`config.mk`:
```
export PLATFORM = asap7
export DESIGN_NAME = c_register_file
export DESIGN_NICKNAME = d
export VERILOG_FILES = /design/src/rtl/c_register_file.sv
export SDC_FILE = /design/constraint.sdc
export NUM_CORES = 1
export LEC_CHECK = 0
export BUFFER_PORTS_ARGS = -buffer_cell BUFx4_ASAP7_75t_R
export CORE_AREA = 1.2 1.2 17.3 17.5
export CORNER = BC
export CTS_CLUSTER_SIZE = 8
export DETAILED_ROUTE_END_ITERATION = 10
export DIE_AREA = 0 0 18.5 18.7
export PLACE_DENSITY = 0.76
export SLEW_MARGIN = 10
export SYNTH_ARGS = -nofsm -noshare
export SYNTH_HDL_FRONTEND = slang
export SYNTH_SLANG_ARGS = --single-unit
```
`constraint.sdc`:
```
# times in ps, capacitances in fF
create_clock -name clk -period 189 [get_ports clk]
set_input_delay 18.9 -clock clk [delete_from_list [all_inputs] [get_ports clk]]
set_output_delay 18.9 -clock clk [all_outputs]
set_load 2 [all_outputs]
```
`src/rtl/c_register_file.sv`:
```
// Multi-entry register file: one write port, two registered read ports with
// optional write-through bypass, and a per-entry busy scoreboard.
module c_register_file #(
    parameter int BITS      = 16,
    parameter int DEPTH     = 8,
    parameter int ADDR_BITS = 3,
    parameter int ZERO_REG  = 1,
    parameter int BYPASS    = 1
) (
    input  logic                 clk,
    input  logic                 rst_n,
    input  logic                 clr,
    input  logic                 save,
    input  logic [ADDR_BITS-1:0] waddr,
    input  logic [BITS-1:0]      in,
    input  logic                 reserve,
    input  logic [ADDR_BITS-1:0] rsv_addr,
    input  logic [ADDR_BITS-1:0] raddr_a,
    input  logic [ADDR_BITS-1:0] raddr_b,
    output logic [BITS-1:0]      out_a,
    output logic [BITS-1:0]      out_b,
    output logic                 busy_a,
    output logic                 busy_b
);

    logic [BITS-1:0]  mem [DEPTH];
    logic [DEPTH-1:0] busy;
    logic [BITS-1:0]  rd_a;
    logic [BITS-1:0]  rd_b;
    logic             we;
    logic             rv;
    logic             byp_a;
    logic             byp_b;

    function automatic logic writable(input logic [ADDR_BITS-1:0] a);
        return (32'(a) < DEPTH) && !((ZERO_REG != 0) && (a == '0));
    endfunction

    assign we    = save && writable(waddr);
    assign rv    = reserve && writable(rsv_addr);
    assign byp_a = (BYPASS != 0) && we && (waddr == raddr_a);
    assign byp_b = (BYPASS != 0) && we && (waddr == raddr_b);

    // Out-of-range addresses match no entry and read as 0; the zero register
    // is never written or reserved, so it needs no special case here.
    always_comb begin
        rd_a   = '0;
        rd_b   = '0;
        busy_a = 1'b0;
        busy_b = 1'b0;
        for (int i = 0; i < DEPTH; i++) begin
            if (raddr_a == ADDR_BITS'(i)) begin
                rd_a   = mem[i];
                busy_a = busy[i];
            end
            if (raddr_b == ADDR_BITS'(i)) begin
                rd_b   = mem[i];
                busy_b = busy[i];
            end
        end
    end

    always_ff @(posedge clk or negedge rst_n) begin
        if (!rst_n) begin
            for (int i = 0; i < DEPTH; i++) mem[i] <= '0;
            busy  <= '0;
            out_a <= '0;
            out_b <= '0;
        end else if (clr) begin
            for (int i = 0; i < DEPTH; i++) mem[i] <= '0;
            busy  <= '0;
            out_a <= '0;
            out_b <= '0;
        end else begin
            // A reservation on the entry being written wins: the new producer
            // keeps it busy even though the old producer's data lands.
            for (int i = 0; i < DEPTH; i++) begin
                if (we && (waddr == ADDR_BITS'(i))) mem[i] <= in;
                if (rv && (rsv_addr == ADDR_BITS'(i)))
                    busy[i] <= 1'b1;
                else if (we && (waddr == ADDR_BITS'(i)))
                    busy[i] <= 1'b0;
            end
            out_a <= byp_a ? in : rd_a;
            out_b <= byp_b ? in : rd_b;
        end
    end

endmodule
```
==> run_results.csv, run 1 <==
group,metric,value,unit
global_routing,grt-ovfl-total,0,
yosys,ys_seq_elements,167,
timing,slew_violations,0,
yosys,syn_inst,1014,
timing,setup_violations,2,
global_routing,grtUsageTotal,13.13,%
global_routing,grt_pass1_vias,9824,
setup_path,path_class,"reg -> out",
timing,hold_slack,1.979,ps
global_routing,use_m2,32.79,%
timing,min_period,209.7,ps
route,drc_errors,0,
route,drt-total-wl,3780,um
cells_and_area,n_fill_cell,1390,
timing,max_slew_margin,50.11,%
power,leakage,83.67,nW
setup_path,startpoint_type,"flop",
die,fp.dieW,18.50,um
die,start_util,56.49,%
cts,cts_sinks,167,
timing,clock_skew,4.493,ps
setup_path,cp.arrival,191,ps
place,port_buffers,66,
cts,htreeDepth,4,
outcome,status,"complete, but fails checks",
yosys,yosysWarnings,1,
cells_and_area,insertedDiodeCount,0,
setup_path,end_kind,"output port",
hold_path,hold_class,"in -> async",
cts,clock_path_buffers,2,
route,drtPass1Iterations,4,
timing,period_share,110.9,%
route,first_iter_violations,422,
timing,rsz0062_at_grt,"yes",
cells_and_area,nets,1308,
global_routing,grt-busiest-layer,"M2",
yosys,synth.distinct_cells,35,
cts,numCtsBuffers,17,
die,io_pins,67,
cells_and_area,drive_above_1_share,34.78,%
global_routing,grt_first_pass_wirelength,5688,um
yosys,synthesis.area,144.3,um2
power,ir_worst_vdd,7594,uV
setup_path,crit_required,170,ps
cells_and_area,final_util,65.70,%
setup_path,path_max_fanout,2,
global_routing,use_m3,26.47,%
cts,cts_root_buffer,"BUFx4",
cts,clock_latency,64,ps
power,p_per_area,16170,nW/um2
timing,hold_viol_final,0,
timing,fmax,4770,MHz
cts,clkSlewWorstSetupHoldPaths,14,ps
die,fp.dieH,18.70,um
yosys,yosysSeqAreaShare,43.87,%
timing,final.setup.tns,-24.80,ps
cts,cts_tree,"built",
route,ant_nets,0,
power,p_total,2.715,mW
global_routing,m4_usage,2.692,%
route,vias,11590,
job,cap_violations,0,
route,wl_per_cell,2.688,um
route,vias_per_cell,8.241,
outcome,violations,"negative setup slack",
die,num_rows,59,
yosys,synth.avg_cell_area,0.1423,um2
timing,finalWorstSetupSlack,-20.66,ps
global_routing,grt_max_degree,55,
place,place_hpwl,2523,um
cells_and_area,area_growth,16.31,%
timing,worstMarginPinSlew,159.7,ps
die,die-area,346.0,um2
die,coreArea,255.5,um2
place,gp_congestion,0.6098,
-- sequential cells by signal, summed over array words and instances, names as in the netlist --
| signal | count |
|---|---|
| mem | 128 |
| out_a | 16 |
| out_b | 16 |
| busy | 7 |
-- placed cells by master, fill, tap and decap left out, types with 10 or more instances in the layout --
master / netlist / routed
OAI21x1: 17 / 17
AO221x1: 15 / 15
AO32x2: 10 / 10
OR3x1: 20 / 20
OA211x2: 151 / 151
BUFx10: 0 / 16
TIEHIx1: 1 / 167
OAI22x1: 20 / 20
OR4x1: 12 / 12
INVx1: 100 / 99
DFFASRHQNx1: 167 / 167
BUFx6f: 14 / 16
NAND2x1: 181 / 181
AND2x2: 46 / 46
BUFx3: 22 / 38
NOR2x1: 27 / 27
BUFx4: 0 / 65
BUFx2: 49 / 49
AO32x1: 42 / 42
OA21x2: 15 / 15
AO21x1: 55 / 55
-- final timing paths --
path	start	endpoint	slack, ps	cells past startpoint
hold reg to reg	mem[125]$_DFFE_PN0P_	mem[125]$_DFFE_PN0P_	41	1
max in group asynchronous	rst_n	mem[88]$_DFFE_PN0P_	115	4
hold / removal	rst_n	mem[44]$_DFFE_PN0P_	2	4
setup reg to reg	mem[94]$_DFFE_PN0P_	out_a[14]$_DFF_PN0_	32	5
setup / recovery	busy[6]$_DFFE_PN0P_	busy_a	-21	5
min in group clk	in[12]	mem[60]$_DFFE_PN0P_	2	3
-- worst max-delay path, cell delays in order, from the launching register on --
cell and delay (ps):
DFFASRHQNx1 45, NAND2x1 7, OA211x2 27, AO21x1 16
OA21x2 18, BUFx6f 13
-- cells in the mapped netlist --
cell type / instances / area, um2
INVx1: 100 / 4.374
AO22x1: 6 / 0.7873
BUFx4f: 4 / 0.4666
OA21x2: 15 / 1.531
AOI21x1: 5 / 0.5832
TIEHIx1: 1 / 0.04374
INVx3: 3 / 0.2187
XNOR2x2: 2 / 0.3208
NAND2x1: 181 / 15.83
NAND2x2: 1 / 0.1458
OR4x1: 12 / 1.225
OAI22x1: 20 / 2.916
OR3x1: 20 / 1.750
AND2x4: 6 / 0.8748
AO221x1: 15 / 2.187
BUFx12f: 1 / 0.2624
AND3x1: 1 / 0.08748
NOR2x2: 2 / 0.2916
BUFx6f: 14 / 2.041
DFFASRHQNx1: 167 / 63.31
OR2x2: 9 / 0.7873
OA211x2: 151 / 17.61
AOI221x1: 1 / 0.2041
XNOR2x1: 4 / 0.6998
AND4x1: 2 / 0.2041
INVx4: 1 / 0.08748
NOR2x1: 27 / 2.362
OAI21x1: 17 / 1.983
AND2x2: 46 / 4.024
AO21x1: 55 / 4.811
AO32x1: 42 / 4.899
AO32x2: 10 / 1.312
BUFx3: 22 / 1.925
BUFx2: 49 / 3.572
AND5x2: 2 / 0.5832
-- layer usage --
| metal | wire length (um) | share of wire (%) |
|---|---|---|
| M7 | 0 | 0 |
| M2 | 1270 | 34 |
| M5 | 92 | 2.4 |
| M3 | 1852 | 49 |
| M4 | 565 | 15 |
| M6 | 0 | 0 |
-- power breakdown --
group	switching [mW]	internal, mW	total [mW]
combinational	0.341	0.283	0.624
clock	0.573	0.607	1.18
sequential	0.0473	0.864	0.911
total	0.961	1.75	2.71
-- final cells by class --
cell class | count | area [um2] | share of cell area, %
Clock inverter | 12 | 1.531 | 0.9121
Tap cell | 118 | 3.441 | 2.050
Clock buffer | 20 | 3.849 | 2.293
Tie cell | 167 | 7.305 | 4.352
Timing Repair Buffer | 166 | 15.69 | 9.347
Sequential cell | 167 | 63.31 | 37.72
Multi-Input combinational cell | 652 | 68.03 | 40.53
Inverter | 104 | 4.695 | 2.797
-- cell families (layout without fill, tap and decap cells) --
| kind of cell | count (synthesis) | count (layout) | synth area share, % |
|---|---|---|---|
| xor+xnor | 6 | 6 | 0.7072 |
| compound gates | 337 | 337 | 26.90 |
| buf+inv | 194 | 302 | 8.972 |
| other cells | 1 | 167 | 0.03031 |
| flops | 167 | 167 | 43.87 |
| simple gates | 309 | 309 | 19.52 |
-- metrics by stage --
step,instances,area (um2),setup slack [ps]
floorplan,1180,151.6,37.80
global placement,1325,158.8,7.477
detailed placement,1325,158.8,7.915
CTS,1406,167.8,-21.23
global route,1406,167.8,-24.50
finish,1406,167.8,-20.66
-- repair_timing --
action | 4_1_cts | 5_1_grt
hold buffers | 48 | 0
setup endpoints to repair | 2 | 2
pin swaps | 6 | 1
gates cloned | 0 | 0
hold endpoints to repair | 207 | 0
gates resized for setup | 5 | 0
setup buffers | 1 | 0
(Power assumes the default switching activity.)
==> run 2: changes to the inputs <==
==> constraint.sdc (replaced) <==
# times in ps, capacitances in fF
create_clock -name clk -period 189 [get_ports clk]
set_input_delay 9.45 -clock clk [delete_from_list [all_inputs] [get_ports clk]]
set_output_delay 9.45 -clock clk [all_outputs]
set_load 2 [all_outputs]
==> run 2 against run 1 <==
Against the previous run:
- the run ends with negative hold slack, negative setup slack unresolved
- critical path depth stayed put
- fmax rose by 2.7%
- first-iteration DRC count is 6.2% lower
- flip-flop and latch count did not move
- critical endpoint unchanged
- routed wire length hardly changed
- clock power about the same
- highest routed layer unchanged
- sequential share of layout area about the same
- count of clock-buffer cells in the layout increased by 3
- sequential power hardly changed
- final cell count rose by 0.43%
- via count shrank 0.61%
- largest power group unchanged
- largest cell class unchanged
- non-clock buffer count rose by 7
==> run_results.csv, run 2 (synthesis gave the netlist of run 1 again) <==
group,metric,value,unit
place,place_hpwl,2499,um
die,io_pins,67,
job,cap_violations,0,
setup_path,end_kind,"output port",
cells_and_area,insertedDiodeCount,0,
timing,finalWorstSetupSlack,-15.15,ps
power,leakage,84.01,nW
timing,hold_viol_final,8,
global_routing,grt_first_pass_wirelength,5707,um
cells_and_area,reg.largest.list,"mem (128), out_a (16), out_b (16)",
setup_path,crit_required,180,ps
timing,period_share,108.0,%
setup_path,path_max_fanout,2,
die,coreArea,255.5,um2
place,place_inst,1314,
global_routing,grt_pass1_vias,9945,
die,fp.dieW,18.50,um
route,drt-total-wl,3783,um
cells_and_area,most-common-layout-cells,"181 x NAND2x1, 167 x DFFASRHQNx1, 167 x TIEHIx1",
setup_path,r2r-start,"mem[71]$_DFFE_PN0P_",
route,ant_nets,0,
route,wl_m2,1260,um
cts,numCtsBuffers,17,
cts,clock_path_buffers,2,
die,start_util,56.49,%
route,dr_wl_m4,567,um
global_routing,grtUsageTotal,13.12,%
place,gp_congestion,0.6173,
timing,hold_slack,-3.382,ps
cells_and_area,final_common_cell,"NAND2x1",
route,drc_errors,0,
cts,cts_tree,"built",
timing,slew_violations,0,
setup_path,worst_path_max_delay_cell,"DFFASRHQNx1",
cts,clkSlewWorstSetupHoldPaths,16,ps
hold_path,hold_class,"in -> async",
setup_path,slowest_delay,48,ps
timing,max_slew_margin,45.81,%
cells_and_area,fin_cells,1412,
setup_path,cp.arrival,195,ps
outcome,status,"complete, but fails checks",
timing,fmax,4898,MHz
timing,clock_skew,10.30,ps
global_routing,grt_max_degree,62,
cells_and_area,regMostFlops,"mem",
cts,htreeDepth,4,
cells_and_area,area_growth,16.36,%
power,p_total,2.711,mW
cells_and_area,n_fill_cell,1361,
die,fp.dieH,18.70,um
power,p_per_area,16140,nW/um2
cells_and_area,drive_above_1_share,35.09,%
route,topRoutingLayerUsed,"M5",
outcome,violations,"negative hold slack, negative setup slack",
timing,setup_violations,1,
cells_and_area,nets,1315,
timing,worstMarginPinSlew,173.4,ps
timing,rsz0062_at_grt,"yes",
setup_path,r2r_cells,6,
route,m3_length,1859,um
setup_path,path_class,"reg -> out",
cts,clock_latency,68,ps
route,vias_per_cell,8.156,
setup_path,startpoint_type,"flop",
cells_and_area,largest_register_ffs,128,
setup_path,crit_chain,"NAND2x1 > OA211x2 > AO21x1 > OA21x2 > BUFx6f",
place,port_buffers,66,
global_routing,grt-ovfl-total,0,
die,die-area,346.0,um2
route,wl_per_cell,2.679,um
power,ir_worst_vdd,7075,uV
cts,cts_root_buffer,"BUFx4",
route,vias,11520,
cts,cts_sinks,167,
route,first_iter_violations,396,
route,drtPass1Iterations,4,
setup_path,reg2reg_to,"out_a[7]$_DFF_PN0_",
timing,min_period,204.2,ps
die,num_rows,59,
setup_path,reg2reg_slack,15,ps
[run 2: cell count changes in the layout (fill, tap and decap cells not counted), sizes merged]
cell and change:
INV -2, BUF +10, CKINVDC -2
[run 2: layer usage]
| metal | GRT usage [%] | vias to the layer above |
|---|---|---|
| M2 | 31.76 | 6346 |
| M5 | 2.719 | 0 |
| M4 | 3.365 | 89 |
| M3 | 26.46 | 1154 |
| M1 | - | 3927 |
| M7 | 0 | - |
| M6 | 0 | 0 |
[run 2: worst max-delay path by stage]
stage	from	endpoint	slack, ps
after floorplan	mem[88]$_DFFE_PN0P_	out_b[8]$_DFF_PN0_	47
after global placement	raddr_b[1]	out_b[8]$_DFF_PN0_	19
after detailed placement	raddr_b[1]	out_b[15]$_DFF_PN0_	18
after CTS	busy[6]$_DFFE_PN0P_	busy_a	-12
after global routing	busy[6]$_DFFE_PN0P_	busy_a	-20
final	busy[6]$_DFFE_PN0P_	busy_a	-15
[run 2: what timing repair did]
action	4_1_cts	5_1_grt
endpoints found under the setup margin	2	2
setup buffers	1	0
hold buffers	64	2
gates cloned	0	0
endpoints found under the hold margin	216	3
resized for setup	3	2
pin swaps	4	0
[run 2: report_power, final]
part | switching (mW) | internal, mW | leakage [nW]
logic | 0.343 | 0.286 | 62.5
clock network | 0.538 | 0.633 | 4.46
registers | 0.0464 | 0.864 | 17.1
total | 0.928 | 1.78 | 84.0
[run 2: per-stage QoR]
stage	cell area (um2)	util [%]	setup TNS, ps	worst slack [ps]
after floorplan	151.6	-	0	47.23
after global placement	158.0	61.84	0	19.00
after detailed placement	158.0	61.84	0	18.40
after CTS	167.7	65.65	-11.57	-11.57
after global routing	167.9	65.73	-23.85	-19.81
final	167.9	65.73	-15.15	-15.15
[run 2: layout make-up]
type / count / area, um2 / area share (%)
clock buffer: 23 / 4.170 / 2.483
clock inverter: 8 / 0.7582 / 0.4515
inverter: 104 / 4.695 / 2.796
multi-input combinational: 652 / 68.03 / 40.51
sequential: 167 / 63.31 / 37.70
tap: 118 / 3.441 / 2.049
tie: 167 / 7.305 / 4.350
timing repair buffer: 173 / 16.21 / 9.655
[run 2: worst max-delay path: cells and delay by family, from the launching register on]
kind                   cells  cell delay [ps]
AO/OA/AOI/OAI              3               59
buffers and inverters      1               13
AND/OR/NAND/NOR            1                7
flip-flops                 1               48
==> run 3: changes to the inputs <==
--- a/config.mk
+++ b/config.mk
@@ -6,12 +6,12 @@
 export NUM_CORES = 1
 export LEC_CHECK = 0
 export BUFFER_PORTS_ARGS = -buffer_cell BUFx4_ASAP7_75t_R
-export CORE_AREA = 1.2 1.2 17.3 17.5
+export CORE_AREA = 1 1 17.1 17.3
 export CORNER = BC
 export CTS_CLUSTER_SIZE = 8
 export DETAILED_ROUTE_END_ITERATION = 10
-export DIE_AREA = 0 0 18.5 18.7
-export PLACE_DENSITY = 0.76
+export DIE_AREA = 0 0 18.1 18.3
+export PLACE_DENSITY_LB_ADDON = 0.1
 export SLEW_MARGIN = 10
 export SYNTH_ARGS = -nofsm -noshare
 export SYNTH_HDL_FRONTEND = slang
==> run 3 against run 2 <==
Against the previous run:
- the run still ends with negative hold slack, negative setup slack unresolved
- core utilization fell by 0.38 points
- first-iteration DRC count rose by 12%
- flip-flop and latch count did not move
- final cell count rose by 0.78%
- critical endpoint unchanged
- critical path type unchanged
- critical path depth did not move
- clock power barely moved
- clock skew fell by 0.60 ps
- combinational power rose by 0.8%
- power rose by 1.5%
- routed wire length rose by 3.5%
==> run_results.csv, run 3 (synthesis gave the netlist of run 1 again) <==
group,metric,value,unit
cts,cts_root_buffer,"BUFx4",
power,p_seq_share,33.1,%
cts,htreeDepth,4,
hold_path,hold_depth,4,
timing,setup_violations,2,
timing,hold_slack,-1.102,ps
route,drt-total-wl,3914,um
outcome,violations,"negative hold slack, negative setup slack",
setup_path,cpLargestDelayFamily,"compound AO/OA/AOI/OAI gates",
cells_and_area,most-common-layout-cells,"181 x NAND2x1, 167 x DFFASRHQNx1, 167 x TIEHIx1",
power,p_switching,984.4,uW
timing,rsz0062_at_grt,"yes",
setup_path,cp.arrival,195,ps
hold_path,hold_class,"in -> reg",
die,die-area,331.2,um2
power,ir_worst_vdd,7318,uV
power,p_total,2.750,mW
timing,finalWorstSetupSlack,-15.39,ps
cells_and_area,nets,1323,
hold_path,worstHoldStart,"waddr[2]",
place,port_buffers,66,
global_routing,grt_pass1_vias,9896,
route,ant_nets,0,
cells_and_area,n_fill_cell,1440,
place,place_hpwl,2636,um
die,fp.dieH,18.30,um
hold_path,min_to,"mem[67]$_DFFE_PN0P_",
job,cap_violations,0,
setup_path,r2r_cells,5,
setup_path,reg2reg_to,"out_a[3]$_DFF_PN0_",
cts,clock_latency,68,ps
global_routing,grt-ovfl-total,0,
setup_path,crit_chain,"NAND2x1 > OA211x2 > AO21x1 > OA21x2 > BUFx6f",
setup_path,crit_buf_inv,1,
place,gp_congestion,0.6313,
die,num_rows,60,
global_routing,grtUsageTotal,14.16,%
die,io_pins,67,
cells_and_area,multi_input_area,68.03,um2
setup_path,path_max_fanout,2,
setup_path,r2r-start,"mem[83]$_DFFE_PN0P_",
cells_and_area,final_common_cell,"NAND2x1",
cells_and_area,final_util,65.35,%
route,drc_errors,0,
die,start_util,55.54,%
cells_and_area,drive_above_1_share,35.53,%
route,vias,11600,
power,leakage,84.59,nW
cts,cts_tree,"built",
cells_and_area,largest_register_ffs,128,
timing,min_period,204.4,ps
setup_path,startpoint_type,"flop",
timing,slew_violations,0,
power,p_sw_share,35.79,%
route,wl_per_cell,2.751,um
global_routing,grt_max_degree,38,
cts,clkSlewWorstSetupHoldPaths,15,ps
setup_path,end_kind,"output port",
setup_path,slowest_delay,47,ps
route,vias_per_cell,8.148,
cells_and_area,area_growth,17.65,%
timing,fmax,4893,MHz
power,clkPwrFrac,43.8,%
timing,hold_viol_final,2,
cells_and_area,regMostFlops,"mem",
power,combPwrFrac,23.1,%
timing,worstMarginPinSlew,133.3,ps
route,first_iter_violations,444,
cells_and_area,insertedDiodeCount,0,
power,intPower,1.766,mW
global_routing,grt_first_pass_wirelength,5835,um
setup_path,worst_path_max_delay_cell,"DFFASRHQNx1",
cells_and_area,ff_latch_area,63.31,um2
timing,final.setup.tns,-18.56,ps
setup_path,crit_required,180,ps
power,p_per_area,16200,nW/um2
outcome,status,"complete, but fails checks",
cts,numCtsBuffers,17,
timing,clock_skew,9.701,ps
cts,clock_path_buffers,2,
route,drtPass1Iterations,4,
setup_path,path_class,"reg -> out",
timing,max_slew_margin,58.35,%
timing,period_share,108.1,%
setup_path,reg2reg_slack,18,ps
cts,cts_sinks,167,
die,coreArea,259.8,um2
die,fp.dieW,18.10,um
cells_and_area,reg.largest.list,"mem (128), out_a (16), out_b (16)",
==> run 3: changes by cell type in the layout (fill, tap and decap cells not counted), sizes merged <==
cell and delta:
BUF +4, CKINVDC +5
==> run 3: repair_timing <==
item	in CTS	in global routing
setup endpoints to repair	2	2
pin swaps	3	2
resized for setup	5	0
hold endpoints to repair	256	5
hold buffers	63	5
setup buffers	1	0
==> run 3: cell type report <==
type / count / share of cell area [%]
multi-input combinational: 652 / 40.07
sequential: 167 / 37.29
timing repair buffer: 181 / 9.910
tie: 167 / 4.302
inverter: 104 / 2.765
clock buffer: 19 / 2.224
tap: 120 / 2.061
clock inverter: 13 / 1.383
==> run 3: power groups by stage <==
| stage | combinational, mW | sequential [mW] | clock [mW] |
|---|---|---|---|
| global placement | 0.588 | 0.931 | 0 |
| finish | 0.635 | 0.911 | 1.20 |
| global route | 0.659 | 0.913 | 1.24 |
| CTS | 0.626 | 0.911 | 1.20 |
| floorplan | 0.441 | 0.920 | 0 |
| detailed placement | 0.591 | 0.930 | 0 |
==> run 3: worst min-delay path, stage by stage <==
cell and delay [ps]:
BUFx4 19, OR3x1 20, NAND2x1 7, OA211x2 24
==> run 3: worst max-delay path by stage <==
stage                          end  cells after the start           startpoint  slack, ps
2_1_floorplan   out_b[8]$_DFF_PN0_                      5  mem[88]$_DFFE_PN0P_         47
3_3_place_gp   out_b[10]$_DFF_PN0_                      6           raddr_b[1]         15
3_5_place_dp   out_b[10]$_DFF_PN0_                      6           raddr_b[1]         11
4_1_cts                     busy_a                      5  busy[6]$_DFFE_PN0P_        -13
5_1_grt                     busy_a                      5  busy[6]$_DFFE_PN0P_        -18
6_report                    busy_a                      5  busy[6]$_DFFE_PN0P_        -15
==> run 3: routing by layer <==
metal	wire, um	vias up	track usage, %
M1	-	3944	-
M2	1366	6420	36.85
M3	1845	1124	26.48
M4	597	107	3.707
M5	104	0	3.180
M6	0	0	0
M7	0	-	0
==> run 3: through the flow <==
stage	instance area [um2]	cells	setup slack, ps	hold WS (ps)
5_1_grt	169.8	1423	-18.30	0.05870
2_1_floorplan	151.6	1180	47.23	-7.454
4_1_cts	169.4	1418	-12.57	0.02715
3_3_place_gp	158.5	1322	15.49	20.43
6_report	169.8	1423	-15.39	-1.102
3_5_place_dp	158.5	1322	10.71	20.33
